File: config.mk
export PLATFORM = ihp-sg13g2
export DESIGN_NAME = writeback_select_stage
export DESIGN_NICKNAME = d
export VERILOG_FILES = /design/src/rtl/writeback_select_stage.sv
export SDC_FILE = /design/constraint.sdc
export NUM_CORES = 1
export LEC_CHECK = 0
export BUFFER_PORTS_ARGS = -buffer_cell sg13g2_buf_4
export CORE_ASPECT_RATIO = 0.7
export CORE_UTILIZATION = 40
export CTS_CLUSTER_SIZE = 7
export DETAILED_ROUTE_END_ITERATION = 8
export PLACE_DENSITY = 0.73
export SLEW_MARGIN = 20
export SYNTH_ARGS = -nofsm -noshare
export SYNTH_HDL_FRONTEND = slang
export SYNTH_SLANG_ARGS = --single-unit
File: constraint.sdc
create_clock -name clk -period 1.4 [get_ports clk]
set_clock_uncertainty 0.15 [all_clocks]
set_input_delay 0.28 -clock clk [delete_from_list [all_inputs] [get_ports clk]]
set_output_delay 0.28 -clock clk [all_outputs]
set_load 0.03 [all_outputs]
File: src/rtl/writeback_select_stage.sv
`default_nettype none
// +----------------------------------------------------------------------------+
// | writeback_select_stage : MEM/WB result select, load extract, RF write port  |
// | Optional sub-word load extractor: define WB_LOAD_EXT_EN.                    |
// | Revision: 1.0                                                               |
// +----------------------------------------------------------------------------+
module writeback_select_stage #(
  parameter int DATA_W         = 32,
  parameter int REG_ADDR_W     = 5,
  parameter int ZERO_REG_GUARD = 1
) (
  input  logic                          clk,
  input  logic                          reset,
  input  logic                          inValid,
  input  logic                          stall,
  input  logic                          flush,
  input  logic [1:0]                    WbSel,
  input  logic [DATA_W-1:0]             ALUResult,
  input  logic [DATA_W-1:0]             DataMemOut,
  input  logic [DATA_W-1:0]             LinkAddr,
  input  logic [DATA_W-1:0]             ImmValue,
  input  logic [1:0]                    LoadSize,
  input  logic                          LoadUnsigned,
  input  logic [$clog2(DATA_W/8)-1:0]   ByteOff,
  input  logic                          RegWriteIn,
  input  logic [REG_ADDR_W-1:0]         DestRegIn,
  output logic [DATA_W-1:0]             regWriteData,
  output logic [REG_ADDR_W-1:0]         regWriteAddr,
  output logic                          regWrite,
  output logic                          outValid
);

  localparam int OFF_W = $clog2(DATA_W/8);

  logic [DATA_W-1:0]     w_load_data;
  logic [DATA_W-1:0]     data_d;
  logic                  regWrite_d;
  logic                  w_zero_hit;
  logic [DATA_W-1:0]     data_q;
  logic [REG_ADDR_W-1:0] addr_q;
  logic                  regWrite_q;
  logic                  valid_q;

`ifdef WB_LOAD_EXT_EN
  logic [7:0]        w_byte;
  logic [15:0]       w_half;
  logic [DATA_W-1:0] w_word_ext;

  // Lane index is the byte offset scaled to a bit offset; halves drop ByteOff[0].
  assign w_byte = DataMemOut[{ByteOff, 3'b000} +: 8];
  assign w_half = DataMemOut[{ByteOff[OFF_W-1:1], 4'b0000} +: 16];

  generate
    if (DATA_W == 64) begin : g_word64
      logic [31:0] w_word;
      assign w_word     = DataMemOut[{ByteOff[OFF_W-1], 5'b00000} +: 32];
      assign w_word_ext = {{(DATA_W-32){w_word[31] & ~LoadUnsigned}}, w_word};
    end else begin : g_word32
      assign w_word_ext = DataMemOut;
    end
  endgenerate

  always_comb begin
    w_load_data = DataMemOut;
    case (LoadSize)
      2'd0:    w_load_data = {{(DATA_W-8){w_byte[7] & ~LoadUnsigned}}, w_byte};
      2'd1:    w_load_data = {{(DATA_W-16){w_half[15] & ~LoadUnsigned}}, w_half};
      2'd2:    w_load_data = w_word_ext;
      default: w_load_data = DataMemOut;
    endcase
  end
`else
  logic w_unused_load;
  assign w_unused_load = ^{LoadSize, LoadUnsigned, ByteOff};
  assign w_load_data   = DataMemOut;
`endif

  always_comb begin
    data_d = ALUResult;
    case (WbSel)
      2'd1:    data_d = w_load_data;
      2'd2:    data_d = LinkAddr;
      2'd3:    data_d = ImmValue;
      default: data_d = ALUResult;
    endcase
  end

  assign w_zero_hit = (ZERO_REG_GUARD != 0) && (DestRegIn == '0);
  assign regWrite_d = RegWriteIn & inValid & ~w_zero_hit;

  // Flush only kills the valid/enable bits; data and address are don't-care then.
  always_ff @(posedge clk) begin
    if (reset) begin
      data_q     <= '0;
      addr_q     <= '0;
      regWrite_q <= 1'b0;
      valid_q    <= 1'b0;
    end else if (flush) begin
      regWrite_q <= 1'b0;
      valid_q    <= 1'b0;
    end else if (!stall) begin
      data_q     <= data_d;
      addr_q     <= DestRegIn;
      regWrite_q <= regWrite_d;
      valid_q    <= inValid;
    end
  end

  assign regWriteData = data_q;
  assign regWriteAddr = addr_q;
  assign regWrite     = regWrite_q;
  assign outValid     = valid_q;

endmodule
`default_nettype wire

File: ihp-sg13g2_excerpts/config.mk
# Excerpt of ihp-sg13g2/config.mk
# A value set with ?= is a default, which the design's own settings replace.
export DONT_USE_CELLS += \
sg13g2_lgcp_1 \
sg13g2_sighold \
sg13g2_slgcp_1 \
sg13g2_dfrbp_2
export CORE_MARGIN ?= 17.5
export PLACE_DENSITY ?= 0.65
export MIN_ROUTING_LAYER    ?= Metal2
export MAX_ROUTING_LAYER    ?= Metal5
File: ihp-sg13g2_excerpts/tech.lef
# Excerpt of ihp-sg13g2/lef/sg13g2_tech.lef
LAYER Metal2
  TYPE ROUTING ;
  DIRECTION VERTICAL ;
  PITCH 0.48 ;
  WIDTH 0.20 ;
END Metal2
LAYER Metal3
  TYPE ROUTING ;
  DIRECTION HORIZONTAL ;
  PITCH 0.42 ;
  WIDTH 0.20 ;
END Metal3
LAYER Metal4
  TYPE ROUTING ;
  DIRECTION VERTICAL ;
  PITCH 0.48 ;
  WIDTH 0.20 ;
END Metal4
LAYER Metal5
  TYPE ROUTING ;
  DIRECTION HORIZONTAL ;
  PITCH 0.42 ;
  WIDTH 0.20 ;
END Metal5
# Excerpt of ihp-sg13g2/lef/sg13g2_stdcell.lef
SITE CoreSite
  CLASS CORE ;
  SIZE 0.48 BY 3.78 ;
END CoreSite
File: ihp-sg13g2_excerpts/setRC.tcl
# Excerpt of ihp-sg13g2/setRC.tcl
# Resistance in kohm and capacitance in pF, per um of wire. Final timing uses extracted values instead.
set_layer_rc -layer Metal2 -resistance 2.53519E-03 -capacitance 1.69121E-04
set_layer_rc -layer Metal3 -resistance 1.54329E-03 -capacitance 1.82832E-04
set_layer_rc -layer Metal4 -resistance 6.31424E-04 -capacitance 1.66454E-04
set_layer_rc -layer Metal5 -resistance 6.84051E-04 -capacitance 8.57431E-05
set_wire_rc -signal -resistance 2.07259E-03 -capacitance 1.73072E-04
set_wire_rc -clock -resistance 2.48603E-03 -capacitance 1.44812E-04
File: ihp-sg13g2_excerpts/cells.lib
/* Parts of the Liberty data used for synthesis and timing (excerpt, values as in the source). It
   holds, for a selection of cell families, the type with the most instances after synthesis (run
   1). It also covers part of the worst setup path after synthesis (run 1). Delay tables are given
   for some arcs of that path, cut to the rows and columns near its slews and loads. Further tables
   are examples, with their first few index points only. Other cells, attributes and tables are
   omitted. */
/* ihp-sg13g2/lib/sg13g2_stdcell_typ_1p20V_25C.lib */
library (sg13g2_stdcell_typ_1p20V_25C) {
  delay_model : table_lookup;
  capacitive_load_unit (1,pf);
  leakage_power_unit : "1pW";
  time_unit : "1ns";
  voltage_unit : "1V";
  nom_temperature : 25;
  nom_voltage : 1.2;
  operating_conditions (sg13g2_stdcell_typ_1p20V_25C) {
    process : 1;
    temperature : 25;
    voltage : 1.2;
  }
  lu_table_template (TIMING_DELAY_7x7ds1) {
    variable_1 : input_net_transition;
    variable_2 : total_output_net_capacitance;
  }
  power_lut_template (passive_POWER_7x1ds1) {
    variable_1 : input_transition_time;
  }
  cell (sg13g2_buf_1) {
    area : 7.2576;
    cell_leakage_power : 110.317;
    pin (X) {
      direction : "output";
      function : "A";
    }
    pin (A) {
      direction : "input";
      capacitance : 0.00226339;
    }
  }
  cell (sg13g2_buf_8) {
    area : 23.5872;
    pin (X) {
      direction : "output";
      function : "A";
      timing () {
        related_pin : "A";
        timing_sense : positive_unate;
        timing_type : combinational;
        cell_rise (TIMING_DELAY_7x7ds1) {
          index_1 ("0.0966, 0.174, 0.3294");
          index_2 ("0.001, 0.1872");
          values ( \
            "0.0936785, 0.167695", \
            "0.118276, 0.194256", \
            "0.153844, 0.234287" \
          );
        }
        cell_fall (TIMING_DELAY_7x7ds1) {
          index_1 ("0.0186, 0.0966");
          index_2 ("0.001, 0.1872, 0.312");
          values ( \
            "0.0630408, 0.128584, 0.164302", \
            "0.100198, 0.166951, 0.202729" \
          );
        }
      }
    }
    pin (A) {
      direction : "input";
      capacitance : 0.00856578;
    }
  }
  cell (sg13g2_dfrbpq_1) {
    area : 48.9888;
    cell_leakage_power : 510.516;
    pin (Q) {
      direction : "output";
      function : "IQ";
    }
    pin (CLK) {
      direction : "input";
      capacitance : 0.00276968;
      internal_power () {
        rise_power (passive_POWER_7x1ds1) {
          index_1 ("0.0186, 0.0966");
          values ( \
            "0.0110468, 0.0106605" \
          );
        }
      }
    }
    pin (D) {
      direction : "input";
      capacitance : 0.00141962;
    }
    pin (RESET_B) {
      direction : "input";
      capacitance : 0.00508666;
    }
    ff (IQ,IQN) {
      clear : "RESET_B'";
      clocked_on : "CLK";
      next_state : "D";
    }
  }
  cell (sg13g2_mux2_1) {
    area : 18.144;
    cell_leakage_power : 246.339;
    pin (X) {
      direction : "output";
      function : "(!S*A0)+(S*A1)";
    }
    pin (A0) {
      direction : "input";
      capacitance : 0.00278055;
    }
    pin (A1) {
      direction : "input";
      capacitance : 0.00288461;
    }
    pin (S) {
      direction : "input";
      capacitance : 0.00505031;
    }
  }
  cell (sg13g2_nand2_2) {
    area : 10.8864;
    pin (Y) {
      direction : "output";
      function : "!(A*B)";
      timing () {
        related_pin : "A";
        timing_sense : negative_unate;
        timing_type : combinational;
        cell_fall (TIMING_DELAY_7x7ds1) {
          index_1 ("0.0186, 0.0966");
          index_2 ("0.001, 0.0468, 0.078");
          values ( \
            "0.027759, 0.128487, 0.194985", \
            "0.0486642, 0.169885, 0.237191" \
          );
        }
      }
    }
    pin (A) {
      direction : "input";
      capacitance : 0.00559162;
    }
    pin (B) {
      direction : "input";
      capacitance : 0.00571313;
    }
  }
  cell (sg13g2_nand3_1) {
    area : 9.072;
    cell_leakage_power : 87.1848;
    pin (Y) {
      direction : "output";
      function : "!(A*B*C)";
      timing () {
        related_pin : "A";
        timing_sense : negative_unate;
        timing_type : combinational;
        cell_rise (TIMING_DELAY_7x7ds1) {
          index_1 ("0.0186, 0.0966");
          index_2 ("0.001, 0.0234");
          values ( \
            "0.0256186, 0.0893872", \
            "0.0492942, 0.132368" \
          );
        }
      }
    }
    pin (A) {
      direction : "input";
      capacitance : 0.00287977;
    }
    pin (B) {
      direction : "input";
      capacitance : 0.00300949;
    }
    pin (C) {
      direction : "input";
      capacitance : 0.00297917;
    }
  }
  cell (sg13g2_nor4_2) {
    area : 21.7728;
    pin (Y) {
      direction : "output";
      function : "!(A+B+C+D)";
      timing () {
        related_pin : "B";
        timing_sense : negative_unate;
        timing_type : combinational;
        cell_rise (TIMING_DELAY_7x7ds1) {
          index_1 ("0.0186, 0.0966, 0.174");
          index_2 ("0.001, 0.0468");
          values ( \
            "0.106402, 0.381209", \
            "0.131772, 0.407908", \
            "0.148284, 0.429142" \
          );
        }
      }
    }
    pin (A) {
      direction : "input";
      capacitance : 0.00575888;
    }
    pin (B) {
      direction : "input";
      capacitance : 0.00571716;
    }
    pin (C) {
      direction : "input";
      capacitance : 0.00567206;
    }
    pin (D) {
      direction : "input";
      capacitance : 0.00553397;
    }
  }
}
* Word-level counts from Yosys, hierarchy flattened
Cells that the tools add are included.
** Operators by class
- Equality and inequality tests :: 3
- Muxes and demuxes :: 1
- Bitwise logic cells :: 5
- Reductions and logical operators :: 3
** Operators with widths (number)
- 32-bit one-hot mux with 3 select lines :: 1
- 5-bit logical NOT :: 1
- 2-bit equality test, second input constant :: 2
- 1-bit NOT :: 3
- 1-bit AND :: 2
- 2-bit by 1-bit equality test with 1-bit output, second input constant :: 1
- 2-bit AND reduction :: 1
- 2-bit OR reduction :: 1
** Word-level totals
- Register bits after elaboration :: 39
- Input bits :: 146
- Output and inout bits :: 39
- Word-level logic and storage cells :: 16

* Logic depth before layout (Yosys ltp)
Gate-level depths: netlist (run 1).
- Depth in word-level cells :: 3
- Gate-level depth with buffers :: 5
- Mapped depth without buffers :: 3

* Worst setup path before layout (run 1)
Ideal clock, no wire load.
- Path type :: input to register
- Start :: input port WbSel[0]
- End :: register data_q[0] (netlist: regWriteData[0])
- Data arrival time :: 0.881 ns
- Required time :: 1.129 ns
- Setup slack :: 0.248 ns
- Cell stages on the path :: 5
- Path buffers :: 2
- Cells stage by stage :: buf_8 -> nor4_2 -> buf_8 -> nand2_2 -> nand3_1
** Between the ends
- Cells in the longest elaborated chain, start to end :: 2
** RTL lines
- start: declaration :: line 17 : input logic [1:0] WbSel,
- 2-bit equality test / 2-bit by 1-bit equality test with 1-bit output (equally long branches) :: line 80 : case (WbSel)
- 32-bit one-hot mux with 3 select lines (*) :: line 80
- end signal: assignment :: line 102 : data_q <= data_d;
- end: declaration :: line 39 : logic [DATA_W-1:0] data_q;
Mark *: on every way between the ends. The rest lies on a longest branch, timed or not.
A chain may end at the register's enable or synchronous reset.

* Worst setup path in the final report (run 1)
- Start :: input port stall
- End :: register data_q[5] (netlist: regWriteData[5])
** Between the ends
- Cells in the longest elaborated chain, start to end :: 2
** RTL lines
- start: declaration :: line 15 : input logic stall,
- 1-bit NOT (no source line)
- 2-bit AND reduction (no source line)
No other way between the ends.

* Cells and area after synthesis (run 1), for the excerpt's cell types
** Cells by type
- nand3_1 :: number 66, total area 598.8 um^2
- mux2_1 :: number 64, total area 1161.2 um^2
- dfrbpq_1 :: number 39, total area 1910.6 um^2
- nand2_2 :: number 30, total area 326.6 um^2
- buf_1 :: number 13, total area 94.3 um^2
- buf_8 :: number 4, total area 94.3 um^2
- nor4_2 :: number 1, total area 21.8 um^2
- types not in the excerpt (11) :: number 68, total area 714.9 um^2
- all cells :: number 285, total area 4922.5 um^2

* Worst setup path after synthesis (run 1), arc by arc
Ideal clock, no wire load.
** Start of the path
- Path type :: input to register
- Input arrival :: 0.2800 ns
** Arcs
- buf_8 :: pins A to X, edge in and out fall to fall, input slew 0.0000 ns, load capacitance 0.0181 pF, arc delay 0.0602 ns
- nor4_2 :: pins B to Y, edge in and out fall to rise, input slew 0.0218 ns, load capacitance 0.0320 pF, arc delay 0.2934 ns
- buf_8 :: pins A to X, edge in and out rise to rise, input slew 0.3230 ns, load capacitance 0.0568 pF, arc delay 0.1765 ns
- nand2_2 :: pins A to Y, edge in and out rise to fall, input slew 0.0534 ns, load capacitance 0.0028 pF, arc delay 0.0415 ns
- nand3_1 :: pins A to Y, edge in and out fall to rise, input slew 0.0281 ns, load capacitance 0.0014 pF, arc delay 0.0297 ns
** At the end point
- Data arrival time :: 0.8812 ns
- Required time :: 1.1293 ns
- Setup slack :: 0.2480 ns

==> flow_summary.yaml, run 1 <==
route:
  routed_wirelength_mm: 14.0
  ant_nets: 0
  wire_per_inst_um: 26.6
  vias: 2739
  vias_per_cell: 5.22
  dr.pass1.iters: 4
  drc_errors: 0
  drt_iter0_drc: 115
die:
  die_area_sq_mm: 0.0214
  fp-row-count: 24
  ios: 185
  taps: 0
  coreArea_sq_mm: 0.0120
  start_util_pct: 41.1
  chipWidth_um: 168
  die_h_um: 128
final_layout:
  nNetsFinal: 672
  fin_cells: 525
  drive_gt1_share_pct: 45.9
  area_growth_pct: 64.0
  insertedDiodeCount: 0
power:
  total_power_mw: 2.74
  max-vdd-ir-drop_mv: 4.62
  power_frac_comb_pct: 23.5
  power_switching_mw: 0.520
  power.density_mw_per_mm2: 339
  seq_power_share_pct: 58.6
  total_leakage_power_nw: 314
  swShare_pct: 19.0
  internal_power_mw: 2.22
  pwr-share-clk_pct: 17.9
clock_network:
  clock-sinks: 39
  clk-insertion-delay-late_ps: 230
  postCtsSetupBuffers: 0
  holdBufCountCts: 0
  cts.htree.levels: 3
  ctsLongestPathBuffers: 2
  cts_root_buffer: "buf_4"
  clk_pin_slew_ps: 50
  cts_tree: "done"
  cts_made_buffers: 9
  cts_resized: 0
synth:
  synth_area_leader_cell: "dfrbpq_1"
  netlist_area_sq_mm: 0.00492
  synth_ff_type: "dfrbpq_1"
  ys_top_cells_by_area: "dfrbpq_1, mux2_1, nand3_1"
  yosysMostFrequentCell: "nand3_1"
  ys_seq_elements: 39
  synthCells: 285
  synth.yosys.seq_area_share_pct: 38.8
  ys_warn_count: 1
  synth.avg_cell_area_sq_um: 17.3
  post-synth-top-area-fraction_pct: 38.8
  synthTopCellsByCount: "nand3_1, mux2_1, dfrbpq_1"
  ys_types: 18
outcome:
  status: "finished, final reports clean"
sta:
  finalCritPeriodShare_pct: 74.7
  period_minus_slack_ps: 1050
  setup_viol: 0
  drv_fanout: 0
  worst_slew_pin_slew_ps: 204
  clock.fmax_mhz: 957
  report.final.slew_viol_count: 0
  final_hold_viol_count: 0
  rsz0062_at_grt: "false"
  maxSlewHeadroom_pct: 91.9
  setup_tns_ps: 0
  holdWs_ps: 74.2
worst_setup_path:
  rr_startpoint: "regWriteData[15]$_SDFFE_PP0P_"
  worstPathRequired_ps: 1350
  crit_end: "regWriteData[5]$_SDFFE_PP0P_"
  crit_arrival_ps: 990
  reg2reg_slack_ps: 770
  cp-end-kind: "flip-flop"
  r2r-end: "regWriteData[15]$_SDFFE_PP0P_"
  worst_r2r_path_depth: 2
  crit_type: "input pin to flip-flop"
  crit_fanout: 8
  worst_setup_path_start_kind: "input pin"
  startpoint: "stall"
global_routing:
  overflow: 0
  grt_start_max_net_pins: 9
  grt_usage_pct: 8.76
  grt_pass1_vias: 3036
  antenna_found_initial: 0
  grt_pass1_wl_mm: 20.8
min_path:
  min-delay-start: "RegWriteIn"
  holdCritPathClass: "input pin to flip-flop"
place:
  io_buffers: 179
  gp_congestion: 0.589
  post-place-cells: 515
  place_hpwl_mm: 12.2
flow_run:
  cap_violations: 0
## power groups by stage
stage          clock [mW]  sequential, mW  combinational, mW
3_3_place_gp            0            1.62              0.637
5_1_grt             0.555            1.61              0.685
4_1_cts             0.511            1.60              0.645
2_1_floorplan           0            1.67              0.234
3_5_place_dp            0            1.62              0.642
6_report            0.489            1.60              0.643
## flip-flops by register name (all words and copies together), names as in the netlist
signal	flops
regWriteData	32
regWrite	1
outValid	1
regWriteAddr	5
## worst min path at each step
stage,cells after the start,end
finish,3,regWrite$_SDFFE_PP0N_
global route,3,regWrite$_SDFFE_PP0N_
CTS,3,regWrite$_SDFFE_PP0N_
global placement,2,regWriteAddr[0]$_SDFFE_PP0P_
detailed placement,2,regWrite$_SDFFE_PP0N_
floorplan,2,regWrite$_SDFFE_PP0N_
## cell type report
cell class	instances	area [sq um]
Fill cell	600	3900
Timing Repair Buffer	217	3000
Multi-Input combinational cell	220	2740
Sequential cell	39	1910
Tie cell	39	283
Clock buffer	9	131
Clock inverter	1	5.44
## cells by family (layout without fill, tap and decap cells)
group,Yosys count,after routing,synth area share (%)
compound gates,7,7,1.29
buf+inv,25,227,5.31
flops,39,39,38.8
mux,64,64,23.6
other cells,1,39,0.147
simple gates,149,149,30.9
## metrics by stage
step	utilization (%)	worst slack [ps]	instance area (sq um)
after global placement	66.3	159	7940
after floorplan	-	248	5200
final	67.4	355	8070
after detailed placement	66.3	145	7940
after CTS	67.4	380	8070
after global routing	67.4	310	8070
## cell usage in the layout (no fill, tap or decap)
| master | netlist | layout |
|---|---|---|
| buf_4 | 0 | 191 |
| nand3b_1 | 32 | 32 |
| nand2_1 | 12 | 12 |
| nand2_2 | 30 | 30 |
| nor2b_1 | 3 | 3 |
| buf_8 | 4 | 5 |
| nor3_2 | 1 | 1 |
| tiehi | 1 | 39 |
| mux2_1 | 64 | 64 |
| or2_1 | 1 | 1 |
| nor4_2 | 1 | 1 |
| inv_1 | 0 | 1 |
| buf_1 | 13 | 17 |
| nand3_1 | 66 | 66 |
| buf_2 | 8 | 13 |
| nor2_1 | 2 | 2 |
| nor4_1 | 1 | 1 |
| dfrbpq_1 | 39 | 39 |
| o21ai_1 | 1 | 1 |
| a21oi_1 | 6 | 6 |
## layer usage
layer   global-route usage, %  wire length (um)  vias to the layer above
Metal2                   19.7              6700                     1219
Metal3                   15.8              7180                       28
Metal5                      0                 1                        -
Metal1                      -                 -                     1490
Metal4                      0                97                        2
## worst max-delay path, cell delays in order
cell and delay [ps]:
buf_4 80, nor3_2 110, buf_2 150, buf_1 190, nand3_1 120, nand3_1 70
Note: power is estimated with default switching activity, not from simulation.
==> run 2, diff against run 1 <==
==> constraint.sdc (replaced) <==
create_clock -name clk -period 1.04 [get_ports clk]
set_clock_uncertainty 0.15 [all_clocks]
set_input_delay 0.208 -clock clk [delete_from_list [all_inputs] [get_ports clk]]
set_output_delay 0.208 -clock clk [all_outputs]
set_load 0.03 [all_outputs]
==> run 2 against run 1 <==
  * Critical path type unchanged
  * Utilization rose by 3.5 points
  * Register-to-register slack lost 360 ps
  * Clock power up 36%
  * Power grew 37%
  * Non-clock buffer count increased by 19
  * Largest cell class unchanged
  * Global-route usage rose by 0.56 points
  * Die area did not move
  * Routed wire length up 4.6%
  * Critical endpoint is now regWrite$_SDFFE_PP0N_
  * Sequential power increased by 35%
  * Clock-buffer cell count unchanged
  * Worst hold slack gained 11 ps
==> flow_summary.yaml, run 2 (synthesis results as in run 1) <==
global_routing:
  overflow: 0
  grt_pass1_vias: 3273
  use_metal4_pct: 0
  grt_start_max_net_pins: 9
  grtUsagemetal3_pct: 16.9
  grt_usage_pct: 9.32
  gr-usage-metal2_pct: 20.8
  top_usage_layer: "Metal2"
  grt_pass1_wl_mm: 22.0
  antenna_found_initial: 0
worst_setup_path:
  crit_fanout: 2
  crit_chain: "dlygate4sd3_1 > buf_4 > nor4_2 > nor2b_2 > o21ai_1"
  crit_arrival_ps: 980
  crit_type: "input pin to flip-flop"
  slowest_delay_ps: 370
  worstPathRequired_ps: 1010
  cp_num_buf_inv: 2
  critPathTopFamily: "buffers and inverters"
  cp-end-kind: "flip-flop"
  worst_setup_path_start_kind: "input pin"
  crit_slowest_cell: "dlygate4sd3_1"
clock_network:
  cts_tree: "done"
  clock-sinks: 39
  cts_made_buffers: 9
  ctsLongestPathBuffers: 2
  cts.htree.levels: 3
  clk_pin_slew_ps: 40
  clk-insertion-delay-late_ps: 230
  cts_root_buffer: "buf_4"
sta:
  report.final.slew_viol_count: 0
  rsz0062_at_grt: "false"
  drv_fanout: 0
  setup_tns_ps: 0
  setup_viol: 0
  holdWs_ps: 85.6
  worst_slew_pin_slew_ps: 201
  maxSlewHeadroom_pct: 92.0
  period_minus_slack_ps: 1010
  fin_ws_ps: 25.3
  clock.fmax_mhz: 986
  finalCritPeriodShare_pct: 97.6
  final_hold_viol_count: 0
route:
  drc_errors: 0
  drt_iter0_drc: 143
  routed_wirelength_mm: 14.6
  dr.pass1.iters: 4
  vias: 2794
  metal3_length_mm: 7.45
  wl_metal4_um: 44
  wl_metal2_mm: 7.12
  wire_per_inst_um: 26.9
  ant_nets: 0
  vias_per_cell: 5.14
min_path:
  holdCritPathClass: "input pin to flip-flop"
die:
  ios: 185
  die_area_sq_mm: 0.0214
  start_util_pct: 41.1
  taps: 0
  coreArea_sq_mm: 0.0120
  chipWidth_um: 168
  die_h_um: 128
  fp-row-count: 24
final_layout:
  multi_input_area_sq_mm: 0.00276
  insertedDiodeCount: 0
  mostFrequentLayoutCells: "buf_4, nand3_1, mux2_1"
  area_growth_pct: 72.6
  nNetsFinal: 691
  fin_cells: 544
  final_common_cell: "buf_4"
  drive_gt1_share_pct: 46.7
  final_area_sq_mm: 0.00850
  largest_register_ffs: 32
  seqCellArea_sq_mm: 0.00191
  fill_cells: 550
place:
  io_buffers: 179
  gp_congestion: 0.593
  dp_slack_ps: -56.2
  place_area_sq_mm: 0.00825
  post-place-cells: 528
  place_hpwl_mm: 12.9
power:
  max-vdd-ir-drop_mv: 6.08
  power.density_mw_per_mm2: 442
  total_leakage_power_nw: 305
outcome:
  status: "finished, final reports clean"
flow_run:
  cap_violations: 0
-- run 2: changes by cell type in the layout (fill, tap and decap cells not counted), sizes merged --
| cell | before | now |
|---|---|---|
| buf | 226 | 239 |
| dlygate4sd3 | 0 | 6 |
-- run 2: routing by layer --
| metal | vias up | share of wire [%] |
|---|---|---|
| Metal2 | 1251 | 49 |
| Metal1 | 1529 | - |
| Metal5 | - | 0 |
| Metal3 | 14 | 51 |
| Metal4 | 0 | 0.30 |
-- run 2: worst paths after layout --
path | startpoint | cells past startpoint | to | slack, ps
worst min register to register | regWriteAddr[2]$_SDFFE_PP0P_ | 2 | regWriteAddr[2]$_SDFFE_PP0P_ | 160
worst min-delay path | inValid | 4 | outValid$_SDFFE_PP0N_ | 90
worst max register to register | regWriteData[25]$_SDFFE_PP0P_ | 2 | regWriteData[25]$_SDFFE_PP0P_ | 410
worst max-delay path | DestRegIn[0] | 5 | regWrite$_SDFFE_PP0N_ | 30
-- run 2: per-stage QoR --
stage | utilization (%) | total power [mW]
after global routing | 71.0 | 3.90
after global placement | 68.9 | 3.08
after CTS | 70.7 | 3.78
final | 71.0 | 3.76
after floorplan | - | 2.57
after detailed placement | 68.9 | 3.10
-- run 2: area by class of cell --
| class | instances | area share, % |
|---|---|---|
| sequential | 39 | 22.5 |
| multi-input combinational | 220 | 32.5 |
| tie | 39 | 3.33 |
| clock inverter | 1 | 0.0641 |
| timing repair buffer | 236 | 40.1 |
| clock buffer | 9 | 1.54 |
-- run 2: power breakdown --
group	total, mW	internal (mW)	switching, mW
Sequential	2.16	2.13	0.0301
Combinational	0.931	0.586	0.345
Clock	0.667	0.320	0.347
Total	3.76	3.04	0.722
-- run 2: worst min-delay path: stages --
cell	delay (ps)
buf_4	60
nor2b_1	80
a21oi_1	60
nor2b_1	30
-- run 2: repair_timing --
action                     CTS  global route
hold buffers                 5             1
hold endpoints to repair     5             1
setup endpoints to repair    0             1
setup buffers                0             0
resized for setup            0             2
==> run 3, diff against run 2 <==
==> constraint.sdc (replaced) <==
create_clock -name clk -period 1.04 [get_ports clk]
set_clock_uncertainty 0.15 [all_clocks]
set_input_delay 0.156 -clock clk [delete_from_list [all_inputs] [get_ports clk]]
set_output_delay 0.156 -clock clk [all_outputs]
set_load 0.03 [all_outputs]
==> run 3 against run 2 <==
  * Highest routed layer unchanged
  * Maximum frequency rose by 0.73%
  * Routed wire length fell by 3.9%
  * Flip-flop and latch count did not move
  * Register-to-register slack barely moved
  * First-iteration DRC count fell by 49%
  * Largest power group unchanged
  * Global-route usage fell by 0.47 points
  * Clock power fell by 2%
  * Combinational power barely moved
  * Clock-buffer cell count did not move
  * Sequential share of layout area barely moved
  * Critical path depth did not move
==> flow_summary.yaml, run 3 (synthesis results as in run 1) <==
die:
  fp-row-count: 24
  die_h_um: 128
  start_util_pct: 41.1
  chipWidth_um: 168
  coreArea_sq_mm: 0.0120
  die_area_sq_mm: 0.0214
  ios: 185
  taps: 0
global_routing:
  grt_start_max_net_pins: 9
  overflow: 0
  grt_pass1_vias: 3078
  grt_pass1_wl_mm: 21.2
  grt_usage_pct: 8.85
  antenna_found_initial: 0
outcome:
  status: "finished, final reports clean"
route:
  wire_per_inst_um: 26.1
  drc_errors: 0
  dr.pass1.iters: 4
  vias_per_cell: 5.03
  drt_iter0_drc: 73
  vias: 2710
  routed_wirelength_mm: 14.1
  ant_nets: 0
worst_setup_path:
  crit_fanout: 2
  cp-end-kind: "flip-flop"
  critPathTopFamily: "buffers and inverters"
  slowest_delay_ps: 360
  critical_path_depth: 5
  crit_slowest_cell: "dlygate4sd3_1"
  cp_num_buf_inv: 2
  crit_arrival_ps: 960
  worstPathRequired_ps: 990
  worst_r2r_path_depth: 2
  worst_setup_path_start_kind: "input pin"
  crit_chain: "dlygate4sd3_1 > buf_4 > nor4_1 > nor2b_2 > o21ai_1"
  crit_type: "input pin to flip-flop"
sta:
  clock.fmax_mhz: 993
  final_hold_viol_count: 0
  maxSlewHeadroom_pct: 92.7
  rsz0062_at_grt: "false"
  drv_fanout: 0
  report.final.slew_viol_count: 0
  finalCritPeriodShare_pct: 96.9
  period_minus_slack_ps: 1010
  worst_slew_pin_slew_ps: 184
  setup_viol: 0
min_path:
  holdCritPathClass: "input pin to flip-flop"
  min_path_cells: 4
final_layout:
  area_growth_pct: 72.9
  drive_gt1_share_pct: 46.2
  fin_util_pct: 71.1
  final_common_cell: "buf_4"
  final_area_sq_mm: 0.00851
  largest_register_ffs: 32
  insertedDiodeCount: 0
  mostFrequentLayoutCells: "buf_4, nand3_1, mux2_1"
  nNetsFinal: 686
clock_network:
  ctsLongestPathBuffers: 2
  clk_pin_slew_ps: 40
  clk-insertion-delay-late_ps: 220
  cts_tree: "done"
  postCtsSetupBuffers: 0
  clock-sinks: 39
  cts.htree.levels: 3
  cts_root_buffer: "buf_4"
  cts_made_buffers: 9
flow_run:
  cap_violations: 0
place:
  place_area_sq_mm: 0.00828
  place_hpwl_mm: 12.3
  io_buffers: 179
  gp_congestion: 0.597
power:
  total_leakage_power_nw: 302
  power.density_mw_per_mm2: 440
  max-vdd-ir-drop_mv: 8.59
[run 3: worst min-delay path, cell delays in order]
cell,delay (ps)
buf_4,60
nor2b_1,70
a21oi_1,50
nor2b_1,30
[run 3: final timing paths]
check                                    start                      endpoint  slack, ps
hold reg to reg   regWriteAddr[4]$_SDFFE_PP0P_  regWriteAddr[4]$_SDFFE_PP0P_        150
hold / removal                         inValid         outValid$_SDFFE_PP0N_         30
setup reg to reg  regWriteData[8]$_SDFFE_PP0P_  regWriteData[8]$_SDFFE_PP0P_        410
setup / recovery                  DestRegIn[1]         regWrite$_SDFFE_PP0N_         30
[run 3: cell type report]
class / instances / area, sq um
Fill cell: 562 / 3460
Timing Repair Buffer: 231 / 3440
Multi-Input combinational cell: 220 / 2750
Sequential cell: 39 / 1910
Tie cell: 39 / 283
Clock buffer: 9 / 131
Clock inverter: 1 / 5.44
[run 3: stage by stage]
step	hold WS [ps]	power [mW]	TNS, ps	instances	setup WS, ps
floorplan	105	2.57	0	323	12.1
global placement	139	3.09	-28.6	523	-16.3
detailed placement	146	3.11	-276	523	-40.4
CTS	11.5	3.77	0	539	25.2
global route	15.8	3.89	0	539	12.1
finish	27.9	3.74	0	539	32.7
[run 3: routing by layer]
metal	routed length, um	global-route usage [%]	vias up
Metal1	-	-	1523
Metal5	0	0	-
Metal4	27	0	0
Metal2	6870	19.3	1181
Metal3	7160	16.4	6
[run 3: where the power goes]
group / internal, mW / switching [mW]
logic: 0.594 / 0.338
clock network: 0.320 / 0.332
registers: 2.13 / 0.0298
total: 3.04 / 0.700
[run 3: timing repair]
action                                  4_1_cts  5_1_grt
hold buffers                                  6        0
endpoints found under the setup margin        0        1
resized for setup                             0        1
hold endpoints to repair                      6        0
